<file path="config.mk">
export PLATFORM = ihp-sg13g2
export DESIGN_NAME = step_chunker_flat
export DESIGN_NICKNAME = d
export VERILOG_FILES = /design/src/rtl/step_chunker_if.sv /design/src/rtl/step_chunker.sv /design/src/flat_wrapper.sv
export SDC_FILE = /design/constraint.sdc
export NUM_CORES = 1
export LEC_CHECK = 0
export ABC_AREA = 1
export BUFFER_PORTS_ARGS = -buffer_cell sg13g2_buf_2
export CAP_MARGIN = 10
export CORE_AREA = 18 18 141 144
export DETAILED_ROUTE_END_ITERATION = 10
export DIE_AREA = 0 0 159 162
export HOLD_SLACK_MARGIN = 0.08
export PLACE_DENSITY = 0.63
export REMOVE_ABC_BUFFERS = 1
export SYNTH_ARGS = -nofsm -noshare
export SYNTH_HDL_FRONTEND = slang
export SYNTH_SLANG_ARGS = --single-unit
</file>
<file path="constraint.sdc">
create_clock -name clk_50 -period 1.58 [get_ports clk_50]
set_input_delay 0.158 -clock clk_50 [delete_from_list [all_inputs] [get_ports clk_50]]
set_output_delay 0.158 -clock clk_50 [all_outputs]
set_load 0.1 [all_outputs]
</file>
<file path="src/rtl/step_chunker_if.sv">
// step_chunker_if -- command and motor-stage bundle for step_chunker.
//
// Groups the upstream command handshake, the status reported back to the
// trajectory logic and the chunk interface to the stepper_motor stage.
//   slave  : the chunker itself (takes commands, drives the motor stage)
//   master : the surrounding environment (issues commands, models the motor)
//
// Optional: STEP_CHUNKER_POSITION_TRACK_EN adds position / pos_clear.
interface step_chunker_if;
    // command side
    logic               cmd_valid;
    logic               cmd_ready;
    logic [15:0]        cmd_steps;
    logic               cmd_fast;
    logic               abort;
    // motor-stage side
    logic               new_in;
    logic [7:0]         num_steps;
    logic               fast;
    logic               direction;
    logic               finished;
    // status
    logic               busy;
    logic               done;
    logic               aborted;
    logic [15:0]        steps_remaining;
`ifdef STEP_CHUNKER_POSITION_TRACK_EN
    logic signed [31:0] position;
    logic               pos_clear;

    modport slave (
        input  cmd_valid, cmd_steps, cmd_fast, abort, finished, pos_clear,
        output cmd_ready, new_in, num_steps, fast, direction,
               busy, done, aborted, steps_remaining, position
    );
    modport master (
        output cmd_valid, cmd_steps, cmd_fast, abort, finished, pos_clear,
        input  cmd_ready, new_in, num_steps, fast, direction,
               busy, done, aborted, steps_remaining, position
    );
`else
    modport slave (
        input  cmd_valid, cmd_steps, cmd_fast, abort, finished,
        output cmd_ready, new_in, num_steps, fast, direction,
               busy, done, aborted, steps_remaining
    );
    modport master (
        output cmd_valid, cmd_steps, cmd_fast, abort, finished,
        input  cmd_ready, new_in, num_steps, fast, direction,
               busy, done, aborted, steps_remaining
    );
`endif
endinterface

</file>
<file path="src/rtl/step_chunker.sv">
// step_chunker -- splits a signed 16-bit relative move into chunks of at
// most MAX_CHUNK steps for the stepper_motor pulse generator, one new_in
// strobe per chunk, waiting for the stage's finished flag in between.
//
// Ports:
//   clk_50   in   system clock
//   reset_n  in   asynchronous active-low reset
//   bus      slave side of step_chunker_if:
//            cmd_valid/cmd_ready/cmd_steps/cmd_fast  command handshake
//            abort                                   drop untransmitted steps
//            new_in/num_steps/fast/direction         chunk to motor stage
//            finished                                motor stage chunk complete
//            busy/done/aborted/steps_remaining       status upward
//
// Optional feature macro: STEP_CHUNKER_POSITION_TRACK_EN
//   adds bus.position (signed running total of completed chunks) and
//   bus.pos_clear (zeroes position, honoured only while idle).
module step_chunker #(
    parameter int MAX_CHUNK     = 99,  // 1..99
    parameter int PULSE_CYCLES  = 4,   // >= 2
    parameter int SETTLE_CYCLES = 8    // >= 2
) (
    input  logic clk_50,
    input  logic reset_n,
    step_chunker_if.slave bus
);

    typedef enum logic [2:0] {
        S_IDLE,
        S_LOAD,
        S_PULSE,
        S_SETTLE,
        S_WAIT,
        S_DONE
    } state_t;

    localparam logic [15:0] MAX16      = 16'(MAX_CHUNK);
    localparam logic [15:0] PULSE_LAST = 16'(PULSE_CYCLES - 1);
    localparam logic [15:0] SETTLE_LAST = 16'(SETTLE_CYCLES - 1);

    state_t      state;
    logic [15:0] cnt;
    logic [15:0] steps_rem;
    logic [7:0]  num_steps_q;
    logic        fast_q;
    logic        direction_q;
    logic        new_in_q;
    logic        busy_q;
    logic        ready_q;
    logic        done_q;
    logic        aborted_q;
    logic        abort_flag;

    logic [15:0] mag;
    logic [15:0] chunk;
    logic        accept;
    logic        abort_any;

    // Two's-complement magnitude; -32768 wraps to 16'h8000 which reads
    // correctly as 32768 unsigned.
    assign mag       = bus.cmd_steps[15] ? (~bus.cmd_steps + 16'd1) : bus.cmd_steps;
    assign chunk     = (steps_rem > MAX16) ? MAX16 : steps_rem;
    assign accept    = bus.cmd_valid && ready_q;
    // Abort seen this cycle counts the same as one latched earlier.
    assign abort_any = abort_flag || bus.abort;

`ifdef STEP_CHUNKER_POSITION_TRACK_EN
    logic signed [31:0] pos_q;
    logic signed [31:0] chunk_signed;

    assign chunk_signed = $signed({24'd0, num_steps_q});
    assign bus.position = pos_q;
`endif

    always_ff @(posedge clk_50 or negedge reset_n) begin
        if (!reset_n) begin
            state       <= S_IDLE;
            cnt         <= '0;
            steps_rem   <= '0;
            num_steps_q <= '0;
            fast_q      <= 1'b0;
            direction_q <= 1'b0;
            new_in_q    <= 1'b0;
            busy_q      <= 1'b0;
            ready_q     <= 1'b1;
            done_q      <= 1'b0;
            aborted_q   <= 1'b0;
            abort_flag  <= 1'b0;
`ifdef STEP_CHUNKER_POSITION_TRACK_EN
            pos_q       <= '0;
`endif
        end else begin
            // Abort is sticky for the rest of the move and discards whatever
            // has not been handed to the motor stage yet. The LOAD branch
            // below overrides steps_rem explicitly with the same result.
            if ((state inside {S_LOAD, S_PULSE, S_SETTLE, S_WAIT}) && bus.abort) begin
                abort_flag <= 1'b1;
                steps_rem  <= '0;
            end

            case (state)
                S_IDLE: begin
`ifdef STEP_CHUNKER_POSITION_TRACK_EN
                    if (bus.pos_clear)
                        pos_q <= '0;
`endif
                    if (accept) begin
                        steps_rem   <= mag;
                        direction_q <= bus.cmd_steps[15];
                        fast_q      <= bus.cmd_fast;
                        abort_flag  <= 1'b0;
                        busy_q      <= 1'b1;
                        ready_q     <= 1'b0;
                        state       <= S_LOAD;
                    end
                end

                S_LOAD: begin
                    // A zero-length move also passes through here so it
                    // reports busy for two cycles like any other move start.
                    if (steps_rem == 16'd0) begin
                        done_q    <= 1'b1;
                        aborted_q <= abort_any;
                        state     <= S_DONE;
                    end else begin
                        assert (chunk <= steps_rem && chunk[15:8] == 8'd0);
                        num_steps_q <= chunk[7:0];
                        steps_rem   <= abort_any ? 16'd0 : steps_rem - chunk;
                        new_in_q    <= 1'b1;
                        cnt         <= '0;
                        state       <= S_PULSE;
                    end
                end

                S_PULSE: begin
                    if (cnt == PULSE_LAST) begin
                        new_in_q <= 1'b0;
                        cnt      <= '0;
                        state    <= S_SETTLE;
                    end else begin
                        cnt <= cnt + 16'd1;
                    end
                end

                // finished may still be high from the previous chunk; give
                // the motor stage time to drop it before it is trusted.
                S_SETTLE: begin
                    if (cnt == SETTLE_LAST) begin
                        cnt   <= '0;
                        state <= S_WAIT;
                    end else begin
                        cnt <= cnt + 16'd1;
                    end
                end

                // No timeout: a motor stage that never finishes needs reset.
                S_WAIT: begin
                    if (bus.finished) begin
`ifdef STEP_CHUNKER_POSITION_TRACK_EN
                        pos_q <= direction_q ? (pos_q - chunk_signed)
                                             : (pos_q + chunk_signed);
`endif
                        if (steps_rem != 16'd0 && !abort_any) begin
                            state <= S_LOAD;
                        end else begin
                            done_q    <= 1'b1;
                            aborted_q <= abort_any;
                            state     <= S_DONE;
                        end
                    end
                end

                S_DONE: begin
                    done_q     <= 1'b0;
                    aborted_q  <= 1'b0;
                    abort_flag <= 1'b0;
                    busy_q     <= 1'b0;
                    ready_q    <= 1'b1;
                    state      <= S_IDLE;
                end

                default: begin
                    state <= S_IDLE;
                end
            endcase
        end
    end

    assign bus.cmd_ready       = ready_q;
    assign bus.new_in          = new_in_q;
    assign bus.num_steps       = num_steps_q;
    assign bus.fast            = fast_q;
    assign bus.direction       = direction_q;
    assign bus.busy            = busy_q;
    assign bus.done            = done_q;
    assign bus.aborted         = aborted_q;
    assign bus.steps_remaining = steps_rem;

endmodule

</file>
<file path="src/flat_wrapper.sv">
// flat-port wrapper written by rule: the top's interface ports become plain ports
module step_chunker_flat 
#(
    parameter int MAX_CHUNK     = 99,          
    parameter int PULSE_CYCLES  = 4,          
    parameter int SETTLE_CYCLES = 8           
)
  (clk_50, reset_n, bus_cmd_valid, bus_cmd_steps, bus_cmd_fast, bus_abort, bus_finished, bus_cmd_ready, bus_new_in, bus_num_steps, bus_fast, bus_direction, bus_busy, bus_done, bus_aborted, bus_steps_remaining);
  step_chunker_if bus_i ();
  input  logic clk_50;
  input  logic reset_n;
  input wire logic [$bits(bus_i.cmd_valid)-1:0] bus_cmd_valid;
  input wire logic [$bits(bus_i.cmd_steps)-1:0] bus_cmd_steps;
  input wire logic [$bits(bus_i.cmd_fast)-1:0] bus_cmd_fast;
  input wire logic [$bits(bus_i.abort)-1:0] bus_abort;
  input wire logic [$bits(bus_i.finished)-1:0] bus_finished;
  output wire logic [$bits(bus_i.cmd_ready)-1:0] bus_cmd_ready;
  output wire logic [$bits(bus_i.new_in)-1:0] bus_new_in;
  output wire logic [$bits(bus_i.num_steps)-1:0] bus_num_steps;
  output wire logic [$bits(bus_i.fast)-1:0] bus_fast;
  output wire logic [$bits(bus_i.direction)-1:0] bus_direction;
  output wire logic [$bits(bus_i.busy)-1:0] bus_busy;
  output wire logic [$bits(bus_i.done)-1:0] bus_done;
  output wire logic [$bits(bus_i.aborted)-1:0] bus_aborted;
  output wire logic [$bits(bus_i.steps_remaining)-1:0] bus_steps_remaining;
  assign bus_i.cmd_valid = bus_cmd_valid;
  assign bus_i.cmd_steps = bus_cmd_steps;
  assign bus_i.cmd_fast = bus_cmd_fast;
  assign bus_i.abort = bus_abort;
  assign bus_i.finished = bus_finished;
  assign bus_cmd_ready = bus_i.cmd_ready;
  assign bus_new_in = bus_i.new_in;
  assign bus_num_steps = bus_i.num_steps;
  assign bus_fast = bus_i.fast;
  assign bus_direction = bus_i.direction;
  assign bus_busy = bus_i.busy;
  assign bus_done = bus_i.done;
  assign bus_aborted = bus_i.aborted;
  assign bus_steps_remaining = bus_i.steps_remaining;
  step_chunker #(.MAX_CHUNK(MAX_CHUNK), .PULSE_CYCLES(PULSE_CYCLES), .SETTLE_CYCLES(SETTLE_CYCLES)) u_core (.clk_50(clk_50), .reset_n(reset_n), .bus(bus_i));
endmodule
</file>
==> impl_results.md, run 1 <==
* Top_reg_cell synth: dfrbpq_1
* Num CTS Buffers at 9
* Final net count at 513
* Fraction of layout instances using a drive strength above 1 at 17.2%
* Maximum Capacitance Violations at 0
* Multi-input logic area at 2530 µm²
* Drt wl/cell at 21.6 µm
* Worst r2r path cells at 10
* Synth area leaders: dfrbpq_1, nand2_1, nor2_1
* Worst reg2reg path endpoint: u_core.cnt[15]$_DFFE_PN0P_
* Arrival time at the worst endpoint at 1.59 ns
* Initial Util at 35.0%
* FF/Latch Area at 2450 µm²
* Synthesized flop and latch total at 50
* Period Utilization, post-route at 92.8%
* Grt Metal4 use at 0%
* Final Hold Viols at 0
* Full die area at 25800 µm²
* Tightest Pin Transition at 0.267 ns
* Top Ports at 53
* Layout Cells excl Fill at 495
* Minimum clock period at 1.47 ns
* Core ar. at 15300 µm²
* DRT Pass-1 Iters at 4
* CP endpoint: u_core.cnt[15]$_DFFE_PN0P_
* Die height at 162 µm
* Metal3 Track Usage GR at 9.28%
* Initial antenna violation count at 0
* GRT busiest layer: Metal2
* Register area share after synthesis at 45.8%
* Slew HR at 89.3%
* CTS tree: built
* Worst setup SP type: register
* Yosys top cell by area: dfrbpq_1
* Sink Count at 50
* Skew final at 0.00522 ns
* Min-Delay Path Class: in -> async
* Inst Count DP at 476
* Crit-path max FO at 5
* CP peak stage delay at 0.21 ns
* Netlist cell types at 27
* N_diodes at 0
* Mapped Cells at 398
* DPL Wire Length at 8560 µm
* Fillers at 1010
* Status: finished clean
* Yosys top cell area share at 45.8%
* Initial DRC Count at 162
* Rows at 33
* Vias at 2866
* Synthesized area at 5350 µm²
* Total power at 6660 µW
* Slowest-stage cell, CP: dfrbpq_1
* Worst reg2reg setup slack at 0.11 ns
* Port Buffers at 51
* Reg2Reg Launch Point: u_core.cnt[0]$_DFFE_PN0P_
* Worst skew pair latency at 0.24 ns
* Max IR drop VDD at 6.28 mV
* Clk root buf: buf_4
* DIE WIDTH at 159 µm
* Residual DRC count at 0
* Max Freq at 682 MHz
* Vias in the first global route at 2964
* Final setup viols at 0
* Tap cells at 0
* Worst-path cell chain: nand2_2 > nor3_2 > nand4_1 > nor3_2 > nand4_1 > nor3_2 > nand3_1 > nand2_1 > nand2_1 > nor2b_2
* First-pass GRT wire length at 17700 µm
* Setup CP Type: reg -> reg
* Clock transition at path regs at 0.05 ns
* Syn_area_per_cell at 13.4 µm²
* Most frequent cells in the layout: inv_1, nand2_1, buf_2
* Ys Warns at 1
* Post-route ant nets at 0
* Post-Route WL at 10700 µm
* Worst Setup End Kind: register
* Max-fanout violation count at 0
* Pwr dens at 1070 nW/µm²
* Leakage at 0.584 µW
* Largest net degree at the start of global routing at 9
* Avg Vias per Cell at 5.79
* Placer Congestion at 0.501
* Remaining global-route overflow at 0
* Worst Setup SP: u_core.cnt[0]$_DFFE_PN0P_
* CP Data Required Time at 1.70 ns
* All-Layer GR Usage at 5.86%
* GRT Metal2 Usage at 14.9%
* Max Root-Sink Buffers at 2
* Final Max Slew Viols at 0
* Commonest non-fill, non-tap cell in the layout: inv_1
* Core Util, Final at 40.8%
* Layout area overhead at 16.4%
* Setup tns final at 0 ns
* H-tree depth at 3
* CP most frequent cell: nor3_2
area by class of cell:
| cell class | instances | area share [%] |
|---|---|---|
| tie | 1 | 0.117 |
| sequential | 50 | 39.4 |
| timing repair buffer | 88 | 11.8 |
| multi-input combinational | 280 | 40.7 |
| clock inverter | 6 | 0.524 |
| clock buffer | 9 | 2.10 |
| inverter | 61 | 5.36 |
cells by family (layout without fill, tap and decap cells):
family,Yosys count,in the layout,share of synthesized area [%]
AO/OA/AOI/OAI,78,78,14.2
AND/OR/NAND/NOR,194,194,30.6
multiplexers,1,1,0.339
flip-flops,50,50,45.8
XOR/XNOR,7,7,1.90
other,1,1,0.136
buffers and inverters,67,164,7.05
timing repair:
action,4_1_cts,5_1_grt
resized for setup,0,7
endpoints found under the setup margin,0,18
hold buffers,0,0
setup buffers,0,4
state kept, by name, summed over array words and instances, names as in the netlist, 3 cells and up:
| name | cells |
|---|---|
| u_core.cnt | 16 |
| u_core.state | 3 |
| u_core.bus.num_steps | 7 |
| u_core.bus.steps_remaining | 16 |
cell usage after synthesis (5+ instances only):
cell type	count
inv_1	60
a21o_1	5
a22oi_1	6
a21oi_1	25
o21ai_1	38
dfrbpq_1	50
nand3_1	29
nand2b_1	9
nand4_1	7
nor2b_1	6
xnor2_1	5
buf_1	6
nand2_1	58
nor3_1	14
nand2_2	6
nor2_1	50
metrics by stage:
stage,worst slack [ns],hold slack (ns),area (µm²)
after floorplan,-0.287,0.255,5310
after global placement,0.0852,0.281,6010
after detailed placement,0.0546,0.291,6010
after CTS,0.115,0.0995,6170
after global routing,-0.00596,0.0852,6230
final,0.113,0.108,6230
power breakdown:
group	switching [µW]	internal (µW)
Sequential	200	2280
Combinational	2630	1050
Clock	286	221
per-layer routing:
metal	vias up	routed length, µm
Metal5	-	0
Metal1	1546	-
Metal2	1265	5800
Metal3	55	4660
Metal4	0	211
worst max-delay path: cells and delay by family (launching register included):
family / cells / cell delay (ns)
and+or+nand+nor: 10 / 1.12
DFF: 1 / 0.21
how the worst min path moves through the flow:
stage | cells after the start | endpoint | start
detailed placement | 2 | u_core.bus.done$_DFFE_PN0P_ | u_core.bus.done$_DFFE_PN0P_
global route | 1 | u_core.bus.aborted$_DFFE_PN0P_ | reset_n
floorplan | 0 | u_core.abort_flag$_DFF_PN0_ | reset_n
CTS | 1 | u_core.bus.aborted$_DFFE_PN0P_ | reset_n
global placement | 2 | u_core.bus.aborted$_DFFE_PN0P_ | u_core.bus.aborted$_DFFE_PN0P_
finish | 1 | u_core.bus.aborted$_DFFE_PN0P_ | reset_n
Power figures use the tool's default switching activity.
==> inputs of run 2 (changes only) <==
Settings changed: CORE_AREA 18 18 141 144 to 20 20 143 146, DIE_AREA 0 0 159 162 to 0 0 163 166, HOLD_SLACK_MARGIN 0.08 to 0.05.
==> impl_results.md, run 2 (same netlist as run 1, synthesis figures left out) <==
* Finished layout cell area at 6230 µm² (unchanged)
* Placer Congestion at 0.520 (+3.7%)
* Max-fanout violation count at 0 (unchanged)
* CP Data Required Time at 1.70 ns (about the same)
* Vias at 2877 (+0.38%)
* Vias in the first global route at 2948 (-0.54%)
* Pwr dens at 1060 nW/µm² (-0.88%)
* Final hold slack at 0.111 ns (+0.00376 ns)
* Die height at 166 µm (+2.5%)
* Final Hold Viols at 0 (unchanged)
* Min-Delay Path Class: in -> reg
* Total power at 6600 µW (-0.88%)
* Arrival time at the worst endpoint at 1.57 ns (-0.02 ns)
* Worst Setup End Kind: register
* Top Ports at 53 (unchanged)
* GRT busiest layer: Metal2
* Metal3 Track Usage GR at 9.34% (+0.056 points)
* Inst Count DP at 478 (+0.42%)
* Slowest-stage cell, CP: dfrbpq_2
* Max IR drop VDD at 10.6 mV (+69%)
* CP peak stage delay at 0.23 ns (+0.02 ns)
* H-tree depth at 3 (unchanged)
* Setup tns final at 0 ns (unchanged)
* DIE WIDTH at 163 µm (+2.5%)
* Post-cts hold buffer count at 0 (unchanged)
* Residual DRC count at 0 (unchanged)
* CTS tree: built
* Final Max Slew Viols at 0 (unchanged)
* GRT Metal2 Usage at 13.1% (-1.8 points)
* Port Buffers at 51 (unchanged)
* Clk root buf: buf_4
* Avg Vias per Cell at 5.80 (+0.18%)
* Fillers at 968 (-4.2%)
* N_diodes at 0 (unchanged)
* Final net count at 514 (+0.19%)
* Grt Metal4 use at 0.0165% (+0.016 points)
* Status: finished clean
* Fraction of layout instances using a drive strength above 1 at 16.9% (-0.24 points)
* Tightest Pin Transition at 0.301 ns (+0.0339 ns)
* Worst skew pair latency at 0.24 ns (about the same)
* Setup CP Type: reg -> reg
* DPL Wire Length at 8920 µm (+4.3%)
* All-Layer GR Usage at 5.51% (-0.35 points)
* Layout area overhead at 16.4% (unchanged)
* Sink Count at 50 (unchanged)
* Period Utilization, post-route at 91.4% (-1.4 points)
* Skew final at 0.00682 ns (+0.00160 ns)
* Post-Route WL at 11000 µm (+2.9%)
* Commonest non-fill, non-tap cell in the layout: inv_1
* Clock transition at path regs at 0.05 ns (about the same)
* CP most frequent cell: nand2_1
* Core ar. at 14800 µm² (-3.0%)
* Largest net degree at the start of global routing at 9 (unchanged)
* Buffers and inverters on the worst path at 0 (unchanged)
* Max Root-Sink Buffers at 2 (unchanged)
* Crit-path max FO at 7 (+2)
* Rows at 32 (-3.0%)
* Post-route ant nets at 0 (unchanged)
* Initial Util at 36.1% (+1.1 points)
* Cell Area, Placed at 6040 µm² (+0.42%)
* Crit-path leading delay family: simple AND/OR/NAND/NOR gates
* Minimum clock period at 1.44 ns (-0.0223 ns)
* DRT Pass-1 Iters at 4 (unchanged)
* Maximum Capacitance Violations at 0 (unchanged)
* Initial DRC Count at 126 (-22%)
* Final setup viols at 0 (unchanged)
* Slew HR at 88.0% (-1.4 points)
* Max Freq at 692 MHz (+1.5%)
* Worst-path cell chain: nand2_1 > nand2_1 > nand2_1 > nand2_2 > nand4_1 > nand2_1 > nand4_1 > xnor2_1 > a22oi_1 > nand2_1
* Tap cells at 0 (unchanged)
* First-pass GRT wire length at 17400 µm (-1.6%)
* RSZ-0062 raised after global routing: false
* Initial antenna violation count at 0 (unchanged)
* Most frequent cells in the layout: inv_1, nand2_1, buf_2
* Leakage at 0.554 µW (-5.1%)
* Drt wl/cell at 22.1 µm (+2.7%)
* Num CTS Buffers at 9 (unchanged)
* Layout Cells excl Fill at 496 (+0.20%)
* Remaining global-route overflow at 0 (unchanged)
* Worst setup SP type: register
* Full die area at 27100 µm² (+5.0%)
-- run 2: worst reg2reg max path: cells and delay by family, from the launching register on --
kind / cells / stage delay (ns)
simple gates: 8 / 0.86
xor+xnor: 1 / 0.15
compound gates: 1 / 0.09
flops: 1 / 0.23
-- run 2: stage by stage --
stage / worst slack [ns] / util [%]
after CTS: 0.0826 / 41.9
after global routing: 0.0111 / 42.1
after global placement: 0.0992 / 40.8
after floorplan: -0.287 / -
final: 0.136 / 42.1
after detailed placement: 0.0237 / 40.8
-- run 2: routing by layer --
layer / up-vias / routed length (µm)
Metal5: - / 23
Metal4: 4 / 213
Metal3: 37 / 5120
Metal2: 1298 / 5620
Metal1: 1538 / -
-- run 2: final timing paths --
path,startpoint,endpoint,slack (ns),cells past startpoint
setup reg to reg,u_core.bus.steps_remaining[6]$_DFF_PN0_,u_core.bus.steps_remaining[14]$_DFF_PN0_,0.14,10
hold reg to reg,u_core.bus.aborted$_DFFE_PN0P_,u_core.bus.aborted$_DFFE_PN0P_,0.30,2
max in group asynchronous,reset_n,u_core.state[0]$_DFFE_PN0P_,0.96,3
setup / recovery,u_core.bus.steps_remaining[6]$_DFF_PN0_,u_core.bus.steps_remaining[14]$_DFF_PN0_,0.14,10
hold / removal,bus_cmd_fast,u_core.bus.fast$_DFFE_PN0P_,0.11,2
min in group asynchronous,reset_n,u_core.cnt[9]$_DFFE_PN0P_,0.31,2
-- run 2: area by class of cell --
type | instances | area [µm²] | area share (%)
Clock inverter | 6 | 32.7 | 0.524
Clock buffer | 9 | 131 | 2.10
Inverter | 61 | 334 | 5.36
Multi-Input combinational cell | 280 | 2520 | 40.4
Timing Repair Buffer | 89 | 755 | 12.1
Tie cell | 1 | 7.26 | 0.117
Sequential cell | 50 | 2450 | 39.4
-- run 2: report_power, final --
group	internal [µW]	switching (µW)
Clock	221	281
Combinational	1040	2610
Sequential	2270	181
-- run 2: what timing repair did --
action	in CTS	in global routing
setup endpoints to repair	0	11
gates resized for setup	0	3
setup buffers	0	3
